==> config.mk <==
export PLATFORM = ihp-sg13g2
export DESIGN_NAME = imem_boot_controller
export DESIGN_NICKNAME = d
export VERILOG_FILES = /design/src/rtl/imem_boot_controller.sv
export SDC_FILE = /design/constraint.sdc
export NUM_CORES = 1
export LEC_CHECK = 0
export BUFFER_PORTS_ARGS = -buffer_cell sg13g2_buf_2
export CAP_MARGIN = 25
export CORE_UTILIZATION = 25
export DETAILED_ROUTE_END_ITERATION = 10
export GPL_ROUTABILITY_DRIVEN = 0
export PLACE_DENSITY = 0.55
export SYNTH_ARGS = -nofsm -noshare
export SYNTH_HDL_FRONTEND = slang
export SYNTH_SLANG_ARGS = --single-unit
==> constraint.sdc <==
create_clock -name clk -period 2.6 [get_ports clk]
set_input_delay 0 -clock clk [delete_from_list [all_inputs] [get_ports clk]]
set_output_delay 0 -clock clk [all_outputs]
set_load 0.1 [all_outputs]
==> src/rtl/imem_boot_controller.sv <==
// imem_boot_controller
// Owns the single write port of the instruction memory and decides who drives
// its address. After reset it zero-fills every word, then streams a program in
// from the host over a valid/ready handshake, then releases the CPU into run
// mode, where the CPU byte PC is mapped onto word addresses with no latency.
// A reload request in run mode repeats the clear/load sequence.

module imem_boot_controller #(
    parameter int DEPTH  = 64,
    parameter int ADDR_W = 6
) (
    input  logic                clk,
    input  logic                rst,

    // Host program load stream
    input  logic                host_valid,
    output logic                host_ready,
    input  logic [31:0]         host_data,
    input  logic                host_last,

    // CPU fetch side
    input  logic                reload,
    input  logic [31:0]         pc,
    output logic [31:0]         instruction,
    output logic                cpu_hold,

    // Instruction memory port
    output logic                mem_we,
    output logic [ADDR_W-1:0]   mem_addr,
    output logic [31:0]         mem_wdata,
    input  logic [31:0]         mem_rdata,

    // Load status
    output logic [ADDR_W:0]     load_count,
    output logic                overflow,
    output logic                pc_fault
);

    // Sequencer states
    localparam logic [1:0] S_CLEAR = 2'd0;
    localparam logic [1:0] S_LOAD  = 2'd1;
    localparam logic [1:0] S_RUN   = 2'd2;

    // Last word address; reaching it ends the clear sweep or fills the memory
    localparam logic [ADDR_W-1:0] LAST_ADDR   = ADDR_W'(DEPTH - 1);
    // Word count compared against the word index of the CPU PC
    localparam logic [29:0]       DEPTH_WORDS = 30'(DEPTH);

    logic [1:0]        r_state;
    logic [ADDR_W-1:0] r_ptr;
    logic [ADDR_W:0]   r_loadCount;
    logic              r_overflow;

    logic              w_inClear;
    logic              w_inLoad;
    logic              w_inRun;
    logic              w_handshake;
    logic              w_ptrAtLast;
    logic              w_pcMisaligned;
    logic              w_pcOutOfRange;
    logic              w_pcFault;
    logic [ADDR_W-1:0] w_fetchAddr;

    assign w_inClear      = (r_state == S_CLEAR);
    assign w_inLoad       = (r_state == S_LOAD);
    assign w_inRun        = (r_state == S_RUN);
    assign w_ptrAtLast    = (r_ptr == LAST_ADDR);

    // host_ready is constant-high in LOAD, so a handshake is just valid in LOAD
    assign w_handshake    = w_inLoad && host_valid;

    // A fetch is illegal when it is not word aligned or falls past the memory
    assign w_pcMisaligned = (pc[1:0] != 2'b00);
    assign w_pcOutOfRange = (pc[31:2] >= DEPTH_WORDS);
    assign w_pcFault      = w_pcMisaligned || w_pcOutOfRange;
    assign w_fetchAddr    = pc[ADDR_W+1:2];

    // State sequencing: clear sweep -> program load -> run, reload restarts
    always_ff @(posedge clk or posedge rst) begin
        if (rst) begin
            r_state <= S_CLEAR;
        end else begin
            case (r_state)
                S_CLEAR: begin
                    if (w_ptrAtLast) begin
                        r_state <= S_LOAD;
                    end
                end
                S_LOAD: begin
                    if (w_handshake && (host_last || w_ptrAtLast)) begin
                        r_state <= S_RUN;
                    end
                end
                S_RUN: begin
                    if (reload) begin
                        r_state <= S_CLEAR;
                    end
                end
                default: begin
                    r_state <= S_CLEAR;
                end
            endcase
        end
    end

    // Write pointer shared by the clear sweep and the load stream
    always_ff @(posedge clk or posedge rst) begin
        if (rst) begin
            r_ptr <= '0;
        end else begin
            case (r_state)
                S_CLEAR: begin
                    if (w_ptrAtLast) begin
                        r_ptr <= '0;
                    end else begin
                        r_ptr <= r_ptr + 1'b1;
                    end
                end
                S_LOAD: begin
                    if (w_handshake) begin
                        r_ptr <= r_ptr + 1'b1;
                    end
                end
                S_RUN: begin
                    if (reload) begin
                        r_ptr <= '0;
                    end
                end
                default: begin
                    r_ptr <= '0;
                end
            endcase
        end
    end

    // Load statistics: words accepted and the sticky missing-last indication
    always_ff @(posedge clk or posedge rst) begin
        if (rst) begin
            r_loadCount <= '0;
            r_overflow  <= 1'b0;
        end else begin
            if (w_inClear && w_ptrAtLast) begin
                r_loadCount <= '0;
                r_overflow  <= 1'b0;
            end else if (w_handshake) begin
                r_loadCount <= r_loadCount + 1'b1;
                if (!host_last && w_ptrAtLast) begin
                    r_overflow <= 1'b1;
                end
            end
        end
    end

    // Output steering; everything is forced to its safe value while rst is high
    always_comb begin
        host_ready  = 1'b0;
        cpu_hold    = 1'b1;
        mem_we      = 1'b0;
        mem_addr    = r_ptr;
        mem_wdata   = 32'h0000_0000;
        instruction = 32'h0000_0000;
        pc_fault    = 1'b0;
        if (!rst) begin
            if (w_inClear) begin
                mem_we = 1'b1;
            end else if (w_inLoad) begin
                host_ready = 1'b1;
                mem_we     = host_valid;
                mem_wdata  = host_data;
            end else if (w_inRun) begin
                cpu_hold    = 1'b0;
                mem_addr    = w_fetchAddr;
                pc_fault    = w_pcFault;
                instruction = w_pcFault ? 32'h0000_0000 : mem_rdata;
            end
        end
    end

    assign load_count = r_loadCount;
    assign overflow   = r_overflow;

endmodule
==> flow_metrics.env, run 1 <==
export IMPL_multiInputGateArea_mm2=0.00165
export IMPL_post_cts_resize_count=0
export IMPL_cts_root_buffer="buf_4"
export IMPL_peakVddDrop_uv=3580
export IMPL_crit_family="buffers and inverters"
export IMPL_nFillCells=672
export IMPL_n_antenna_cell=0
export IMPL_viasPerCell=4.93
export IMPL_cts_clk_slew_worst_paths_ps=40
export IMPL_path_cells="nor2b_1 -> and2_1 -> buf_1 -> buf_1 -> buf_1 -> and3_1 -> buf_2"
export IMPL_wl_metal2_mm=5.78
export IMPL_rsz0062_at_grt="false"
export IMPL_htree_levels=2
export IMPL_drt_iter0_markers=66
export IMPL_powerDensity_mw_per_mm2=286
export IMPL_slowest_delay_ps=240
export IMPL_yosysWarnings=1
export IMPL_drive_gt1_share_pct=49.1
export IMPL_fin_crit_sh_pct=60.4
export IMPL_syn_area_per_cell_um2=13.5
export IMPL_holdBufCountCts=0
export IMPL_holdPathStages=4
export IMPL_grtUsageTotal_pct=6.88
export IMPL_timing_hold_ws_ps=29.0
export IMPL_r2r_cells=3
export IMPL_io_buffer_count=182
export IMPL_cts_max_path_buffers=2
export IMPL_taps=0
export IMPL_tightest_slew_ps=316
export IMPL_insertion_delay_ps=180
export IMPL_period_needed_ps=1570
export IMPL_path_buf_inv=4
export IMPL_synth_area_mm2=0.00266
export IMPL_hold_viol=0
export IMPL_drv_fanout=0
export IMPL_cts_buffers_inserted=5
export IMPL_clock_sinks=16
export IMPL_drc=0
export IMPL_synth_ff_latch_count=16
export IMPL_postRouteWirelength_mm=10.3
export IMPL_start_util_pct=26.4
export IMPL_antenna_found_initial=0
export IMPL_syn_nets=299
export IMPL_die_h_um=138
export IMPL_wire_per_inst_um=26.2
export IMPL_grt_pass1_wl_mm=14.5
export IMPL_critical_path_depth=7
export IMPL_ios=183
export IMPL_worstSetupPathType="flop to primary output"
export IMPL_slew_viol_final=0
export IMPL_syn2layout_area_growth_pct=63.9
export IMPL_cts_tree="done"
export IMPL_regArea_um2=784
export IMPL_setup_viol=0
export IMPL_ant_nets=0
export IMPL_core_region_area_mm2=0.0101
export IMPL_grt_start_max_net_pins=9
export IMPL_setup_tns_final_ps=0
export IMPL_max_slew_margin_pct=87.4
export IMPL_grt_overflow=0
export IMPL_syn_instance_count=198
export IMPL_dp_final_hpwl_mm=9.16
export IMPL_path_common_cell="buf_1"
export IMPL_die_x_um=138
export IMPL_arrival_ps=1570
export IMPL_ys_seq_area_share_pct=29.4
export IMPL_cpMaxStageDelayCell="dfrbpq_1"
export IMPL_synth_cell_types=27
export IMPL_grt_pass1_vias=2006
export IMPL_num_vias=1928
export IMPL_dr_pass1_iters=4
export IMPL_wl_metal3_mm=4.45
export IMPL_cts_setup_buffers=0
export IMPL_row_count=26
export IMPL_worst_path_max_fanout=8
export IMPL_cap_viol_max_count=0
export IMPL_hold_class="primary input to flop"
export IMPL_nets=494
export IMPL_die_area_mm2=0.0191
export IMPL_status="complete, no violations"
export IMPL_max_clock_freq_ghz=0.637
export IMPL_cp_data_required_time_ps=2600
export IMPL_route_metal4_wl_um=30
export IMPL_end_kind="primary output"
export IMPL_fin_skew_ps=3.30
export IMPL_critPathLaunchType="flop"
export IMPL_p_leak_nw=379
## kinds of logic (layout without fill, tap and decap cells)
kind of cell | Yosys count | in the layout | share of synthesized area, %
simple gates | 128 | 128 | 49.3
buf+inv | 25 | 218 | 8.45
compound gates | 20 | 20 | 7.42
flops | 16 | 16 | 29.4
xor+xnor | 5 | 5 | 2.72
mux | 4 | 4 | 2.72
## state kept, by name, summed over array words and instances, names as in the netlist
signal	flops
load_count	7
overflow	1
r_ptr	6
r_state	2
## synth_stat cells, drive strengths merged
cell type	number	area, um2
nand3	4	36.3
dfrbpq	16	784
nand4	4	43.5
a22oi	1	10.8
inv	12	65.3
or2	1	9.07
nand2b	6	54.4
buf	13	160
and2	34	308
nand3b	2	25.4
and4	1	14.5
a21oi	2	18.1
and3	32	406
o21ai	13	118
nor3	5	45.4
nor4	9	142
xnor2	5	72.6
nand2	9	65.3
nor2b	3	27.2
a21o	4	50.8
nor2	18	134
mux2	4	72.6
## routing by layer
layer	vias up	part of all wire, %	track usage (%)
Metal5	-	0	0
Metal4	0	0.29	0
Metal3	8	43	10.6
Metal2	851	56	17.9
Metal1	1069	-	-
## per-stage QoR
step | setup WS, ps | instance area [um2] | util, % | power (mW) | cells
detailed placement | 1230 | 4290 | 42.5 | 1.13 | 386
global placement | 1290 | 4290 | 42.5 | 1.13 | 386
floorplan | 950 | 2660 | - | 0.962 | 198
finish | 1030 | 4370 | 43.2 | 1.25 | 391
global route | 899 | 4370 | 43.2 | 1.31 | 391
CTS | 1020 | 4370 | 43.2 | 1.26 | 391
## final timing paths
path | start | to | slack (ps)
worst min register to register | overflow$_DFFE_PP0P_ | overflow$_DFFE_PP0P_ | 290
max in group asynchronous | rst | overflow$_DFFE_PP0P_ | 2160
worst max register to register | r_ptr[0]$_DFFE_PP0P_ | load_count[3]$_DFFE_PP0P_ | 1480
min in group asynchronous | rst | r_ptr[2]$_DFFE_PP0P_ | 200
worst min-delay path | reload | r_state[1]$_DFFE_PP0P_ | 30
worst max-delay path | r_state[1]$_DFFE_PP0P_ | instruction[11] | 1030
## final cells by class
class / count / share of cell area [%]
repair buffers: 201 / 41.0
inverters: 12 / 1.50
clock buffers: 5 / 1.66
flip-flops and latches: 16 / 18.0
multi-input cells: 157 / 37.9
## worst min-delay path: cells and delay by family
kind / cells / cell delay [ps]
buffers and inverters: 2 / 100
and+or+nand+nor: 1 / 40
AOI/OAI and AO/OA: 1 / 40
## cell usage in the layout, fill, tap and decap left out
master / netlist / final
a21o_1: 4 / 4
a21oi_1: 2 / 2
a22oi_1: 1 / 1
and2_1: 34 / 34
and3_1: 32 / 32
and4_1: 1 / 1
buf_1: 4 / 19
buf_2: 5 / 182
buf_4: 1 / 5
dfrbpq_1: 16 / 16
inv_1: 12 / 12
mux2_1: 4 / 4
nand2_1: 9 / 9
nand2b_1: 6 / 6
nand3_1: 4 / 4
nand3b_1: 2 / 2
nand4_1: 4 / 4
nor2_1: 17 / 17
nor2_2: 1 / 1
nor2b_1: 3 / 3
nor3_1: 5 / 5
nor4_1: 5 / 5
nor4_2: 4 / 4
o21ai_1: 13 / 13
or2_1: 1 / 1
xnor2_1: 5 / 5
## power by group
part / switching [mW] / internal (mW) / total [mW]
clock: 0.0555 / 0.0703 / 0.126
sequential: 0.0568 / 0.436 / 0.493
combinational: 0.457 / 0.172 / 0.630
Note: power is estimated with default switching activity, not from simulation.
==> run 2, diff against run 1 <==
==> constraint.sdc (replaced) <==
create_clock -name clk -period 1.6 [get_ports clk]
set_input_delay 0 -clock clk [delete_from_list [all_inputs] [get_ports clk]]
set_output_delay 0 -clock clk [all_outputs]
set_load 0.1 [all_outputs]
==> flow_metrics.env, run 2 (same netlist as run 1, synthesis figures left out) <==
export IMPL_cpMaxStageDelayCell="and2_1"
export IMPL_cp_data_required_time_ps=1600
export IMPL_cap_viol_max_count=0
export IMPL_timing_hold_ws_ps=16.1
export IMPL_grt_pass1_vias=2099
export IMPL_antenna_found_initial=0
export IMPL_grt_overflow=0
export IMPL_rsz0062_at_grt="false"
export IMPL_post_cts_resize_count=0
export IMPL_max_clock_freq_ghz=0.714
export IMPL_arrival_ps=1400
export IMPL_start_util_pct=26.4
export IMPL_max_slew_margin_pct=87.3
export IMPL_p_leak_nw=365
export IMPL_insertion_delay_ps=180
export IMPL_grt_start_max_net_pins=9
export IMPL_nets=495
export IMPL_cts_max_path_buffers=2
export IMPL_fin_skew_ps=3.02
export IMPL_setup_tns_final_ps=0
export IMPL_largest_register_ffs=7
export IMPL_cts_clk_slew_worst_paths_ps=40
export IMPL_slowest_delay_ps=230
export IMPL_end_kind="primary output"
export IMPL_cts_root_buffer="buf_4"
export IMPL_drive_gt1_share_pct=50.0
export IMPL_cts_buffers_inserted=5
export IMPL_ios=183
export IMPL_drv_fanout=0
export IMPL_cts_tree="done"
export IMPL_tightest_slew_ps=320
export IMPL_crit_family="buffers and inverters"
export IMPL_dp_final_hpwl_mm=9.48
export IMPL_taps=0
export IMPL_drc=0
export IMPL_die_x_um=138
export IMPL_path_buf_inv=4
export IMPL_grt_pass1_wl_mm=15.4
export IMPL_cts_setup_buffers=0
export IMPL_holdBufCountCts=0
export IMPL_die_h_um=138
export IMPL_drt_iter0_markers=70
export IMPL_setup_viol=0
export IMPL_worst_path_max_fanout=8
export IMPL_critPathLaunchType="flop"
export IMPL_dr_pass1_iters=4
export IMPL_final_core_utilization_pct=49.7
export IMPL_grtUsageTotal_pct=7.36
export IMPL_mostFrequentLayoutCell="buf_2"
export IMPL_n_antenna_cell=0
export IMPL_row_count=26
export IMPL_powerDensity_mw_per_mm2=422
export IMPL_clock_sinks=16
export IMPL_ant_nets=0
export IMPL_die_area_mm2=0.0191
export IMPL_fin_crit_sh_pct=87.5
export IMPL_peakVddDrop_uv=6270
export IMPL_viasPerCell=5.14
export IMPL_path_cells="nor2b_1 -> and2_1 -> buf_4 -> buf_1 -> inv_1 -> nor2_2 -> buf_2"
export IMPL_wire_per_inst_um=27.1
export IMPL_hold_viol=0
export IMPL_slew_viol_final=0
export IMPL_syn2layout_area_growth_pct=88.4
export IMPL_rrSetupSlack_ps=490
export IMPL_htree_levels=2
export IMPL_status="complete, no violations"
export IMPL_period_needed_ps=1400
export IMPL_worstSetupPathType="flop to primary output"
export IMPL_postRouteWirelength_mm=10.6
export IMPL_num_vias=2013
export IMPL_core_region_area_mm2=0.0101
export IMPL_hold_class="primary input to flop"
export IMPL_io_buffer_count=182
export IMPL_mostFrequentLayoutCells="buf_2, and2_1, and3_1"
==> run 2: cell types whose count changed in the layout (fill, tap and decap cells not counted) <==
| cell | before | now |
|---|---|---|
| buf_4 | 5 | 6 |
| nor2_1 | 17 | 16 |
| nor2_2 | 1 | 2 |
| buf_8 | 0 | 6 |
| buf_16 | 0 | 15 |
| buf_1 | 19 | 17 |
| buf_2 | 182 | 163 |
==> run 2: area by class of cell <==
cell class | instances | area, um2
Clock buffer | 5 | 72.6
Fill cell | 608 | 5080
Inverter | 12 | 65.3
Multi-Input combinational cell | 157 | 1660
Sequential cell | 16 | 784
Timing Repair Buffer | 202 | 2440
==> run 2: per-layer routing <==
metal   vias to the layer above  routed length [um]  global-route usage, %
Metal1                     1074                   -                      -
Metal2                      912                5880                   19.1
Metal3                       27                4670                   11.3
Metal4                        0                  90                      0
Metal5                        -                   0                      0
==> run 2: final timing paths <==
kind                                             endpoint                    from  cells past startpoint
worst max-delay path                             pc_fault  r_state[1]$_DFFE_PP0P_                      7
worst min-delay path               r_state[1]$_DFFE_PP0P_                  reload                      4
worst max register to register  load_count[6]$_DFFE_PP0P_  r_state[1]$_DFFE_PP0P_                      5
worst min register to register       overflow$_DFFE_PP0P_    overflow$_DFFE_PP0P_                      2
max in group asynchronous       load_count[6]$_DFFE_PP0P_                     rst                      3
min in group asynchronous            r_ptr[2]$_DFFE_PP0P_                     rst                      3
==> run 2: metrics by stage <==
stage,area (um2),worst slack (ps),total power [mW],cells
3_3_place_gp,4950,414,1.91,387
5_1_grt,5020,75.2,2.22,392
2_1_floorplan,2670,229,1.56,198
4_1_cts,5020,171,2.13,392
3_5_place_dp,4950,386,1.92,387
6_report,5020,200,2.12,392
==> run 2: worst register-to-register path, stage by stage (launching register included) <==
cell and delay (ps):
dfrbpq_1 180, buf_1 130, nand3b_1 270, nor4_1 220
xnor2_1 130, nor2_1 50
==> run 2: power by group <==
part	internal [mW]	total, mW	switching (mW)
clock network	0.114	0.204	0.0892
registers	0.708	0.801	0.0929
logic	0.353	1.11	0.762
total	1.18	2.12	0.944
==> run 3, diff against run 2 <==
--- a/config.mk
+++ b/config.mk
@@ -10,7 +10,6 @@
 export CORE_UTILIZATION = 25
 export DETAILED_ROUTE_END_ITERATION = 10
 export GPL_ROUTABILITY_DRIVEN = 0
-export PLACE_DENSITY = 0.55
 export SYNTH_ARGS = -nofsm -noshare
 export SYNTH_HDL_FRONTEND = slang
 export SYNTH_SLANG_ARGS = --single-unit
==> flow_metrics.env, run 3 (same netlist as run 1, synthesis figures left out) <==
export IMPL_grt_pass1_wl_mm=15.6
export IMPL_drc=0
export IMPL_p_comb_share_pct=50.5
export IMPL_grt_start_max_net_pins=9
export IMPL_r2r_cells=4
export IMPL_cts_max_path_buffers=2
export IMPL_post_cts_resize_count=0
export IMPL_htree_levels=2
export IMPL_worstSetupPathType="flop to primary output"
export IMPL_p_leak_nw=382
export IMPL_grtUsageTotal_pct=7.38
export IMPL_ios=183
export IMPL_drv_fanout=0
export IMPL_reg2reg_from="r_ptr[0]$_DFFE_PP0P_"
export IMPL_period_needed_ps=1420
export IMPL_nets=494
export IMPL_viasPerCell=5.21
export IMPL_syn2layout_area_growth_pct=64.2
export IMPL_cts_tree="done"
export IMPL_setup_viol=0
export IMPL_row_count=26
export IMPL_hold_class="primary input to flop"
export IMPL_grt_overflow=0
export IMPL_dr_pass1_iters=4
export IMPL_holdBufCountCts=0
export IMPL_num_vias=2036
export IMPL_drive_gt1_share_pct=49.9
export IMPL_powerDensity_mw_per_mm2=466
export IMPL_end_kind="primary output"
export IMPL_fin_skew_ps=1.12
export IMPL_rsz0062_at_grt="false"
export IMPL_nFillCells=653
export IMPL_ant_nets=0
export IMPL_timing_hold_ws_ps=29.1
export IMPL_rrSetupSlack_ps=500
export IMPL_final_core_utilization_pct=43.3
export IMPL_sequentialPowerShare_pct=39.3
export IMPL_hold_viol=0
export IMPL_start_util_pct=26.4
export IMPL_tightest_slew_ps=316
export IMPL_die_x_um=138
export IMPL_route_metal4_wl_um=118
export IMPL_wire_per_inst_um=27.1
export IMPL_core_region_area_mm2=0.0101
export IMPL_dpl_cell_count=386
export IMPL_drt_iter0_markers=93
export IMPL_peakVddDrop_uv=4130
export IMPL_antenna_found_initial=0
export IMPL_postRouteWirelength_mm=10.6
export IMPL_status="complete, no violations"
export IMPL_wl_metal3_mm=4.25
export IMPL_final_cells=391
export IMPL_power_switching_mw=0.933
export IMPL_slew_viol_final=0
export IMPL_power_switching_share_pct=45.8
export IMPL_max_clock_freq_ghz=0.703
export IMPL_worst_path_max_fanout=8
export IMPL_cts_root_buffer="buf_4"
export IMPL_critPathCapture="instruction[3]"
export IMPL_mostFrequentLayoutCells="buf_2, and2_1, and3_1"
export IMPL_cts_clk_slew_worst_paths_ps=40
export IMPL_fin_crit_sh_pct=88.9
export IMPL_largest_register_ffs=7
export IMPL_arrival_ps=1420
export IMPL_total_power_mw=2.04
export IMPL_max_slew_margin_pct=87.4
export IMPL_setup_tns_final_ps=0
export IMPL_clock_sinks=16
export IMPL_n_antenna_cell=0
export IMPL_cp_data_required_time_ps=1600
export IMPL_cts_setup_buffers=0
export IMPL_die_area_mm2=0.0191
export IMPL_mostFrequentLayoutCell="buf_2"
export IMPL_cap_viol_max_count=0
export IMPL_die_h_um=138
export IMPL_power_frac_clock_pct=10.2
export IMPL_critPathLaunch="r_state[1]$_DFFE_PP0P_"
export IMPL_io_buffer_count=182
export IMPL_taps=0
export IMPL_dp_final_hpwl_mm=9.47
export IMPL_p_int_mw=1.10
export IMPL_grt_pass1_vias=2121
export IMPL_wl_metal2_mm=6.22
export IMPL_r2r_end="r_state[0]$_DFFE_PP0P_"
export IMPL_insertion_delay_ps=180
export IMPL_cts_buffers_inserted=5
export IMPL_critPathLaunchType="flop"
export IMPL_holdPathStages=4
[run 3: cell types whose count changed in the layout (fill, tap and decap cells not counted)]
cell	change
buf_4	-1
buf_16	-15
buf_2	+21
buf_8	-6
[run 3: worst min path at each step]
stage / start / endpoint
after CTS: reload / r_state[1]$_DFFE_PP0P_
after detailed placement: reload / r_state[1]$_DFFE_PP0P_
after floorplan: host_valid / r_state[1]$_DFFE_PP0P_
after global placement: reload / r_state[1]$_DFFE_PP0P_
after global routing: reload / r_state[1]$_DFFE_PP0P_
final: reload / r_state[1]$_DFFE_PP0P_
[run 3: layout make-up]
cell class / count / area, um2 / area share, %
Timing Repair Buffer: 201 / 1790 / 41.0
Multi-Input combinational cell: 157 / 1660 / 37.9
Sequential cell: 16 / 784 / 17.9
Clock buffer: 5 / 72.6 / 1.66
Inverter: 12 / 65.3 / 1.49
[run 3: power groups by stage]
stage                     clock [mW]  combinational [mW]  sequential, mW
after floorplan                    0               0.643           0.921
after global placement             0                1.02           0.804
after detailed placement           0                1.03           0.808
after CTS                      0.213                1.03           0.802
after global routing           0.233                1.08           0.819
final                          0.208                1.03           0.801
[run 3: per-stage QoR]
stage	setup slack, ps	instance area [um2]
6_report	178	4370
5_1_grt	65.6	4370
4_1_cts	152	4370
3_5_place_dp	362	4300
3_3_place_gp	428	4300
2_1_floorplan	229	2670
[run 3: critical path, stage by stage, from the launching register on]
cell and delay [ps]:
dfrbpq_1 230, nor2b_1 180, and2_1 220, buf_1 130, buf_1 130, and3_1 140
buf_2 220
[run 3: layer usage]
metal	vias to the layer above	part of all wire (%)	track usage (%)
Metal3	25	40	10.8
Metal4	0	1.1	0
Metal1	1075	-	-
Metal2	936	59	19.9
Metal5	-	0	0
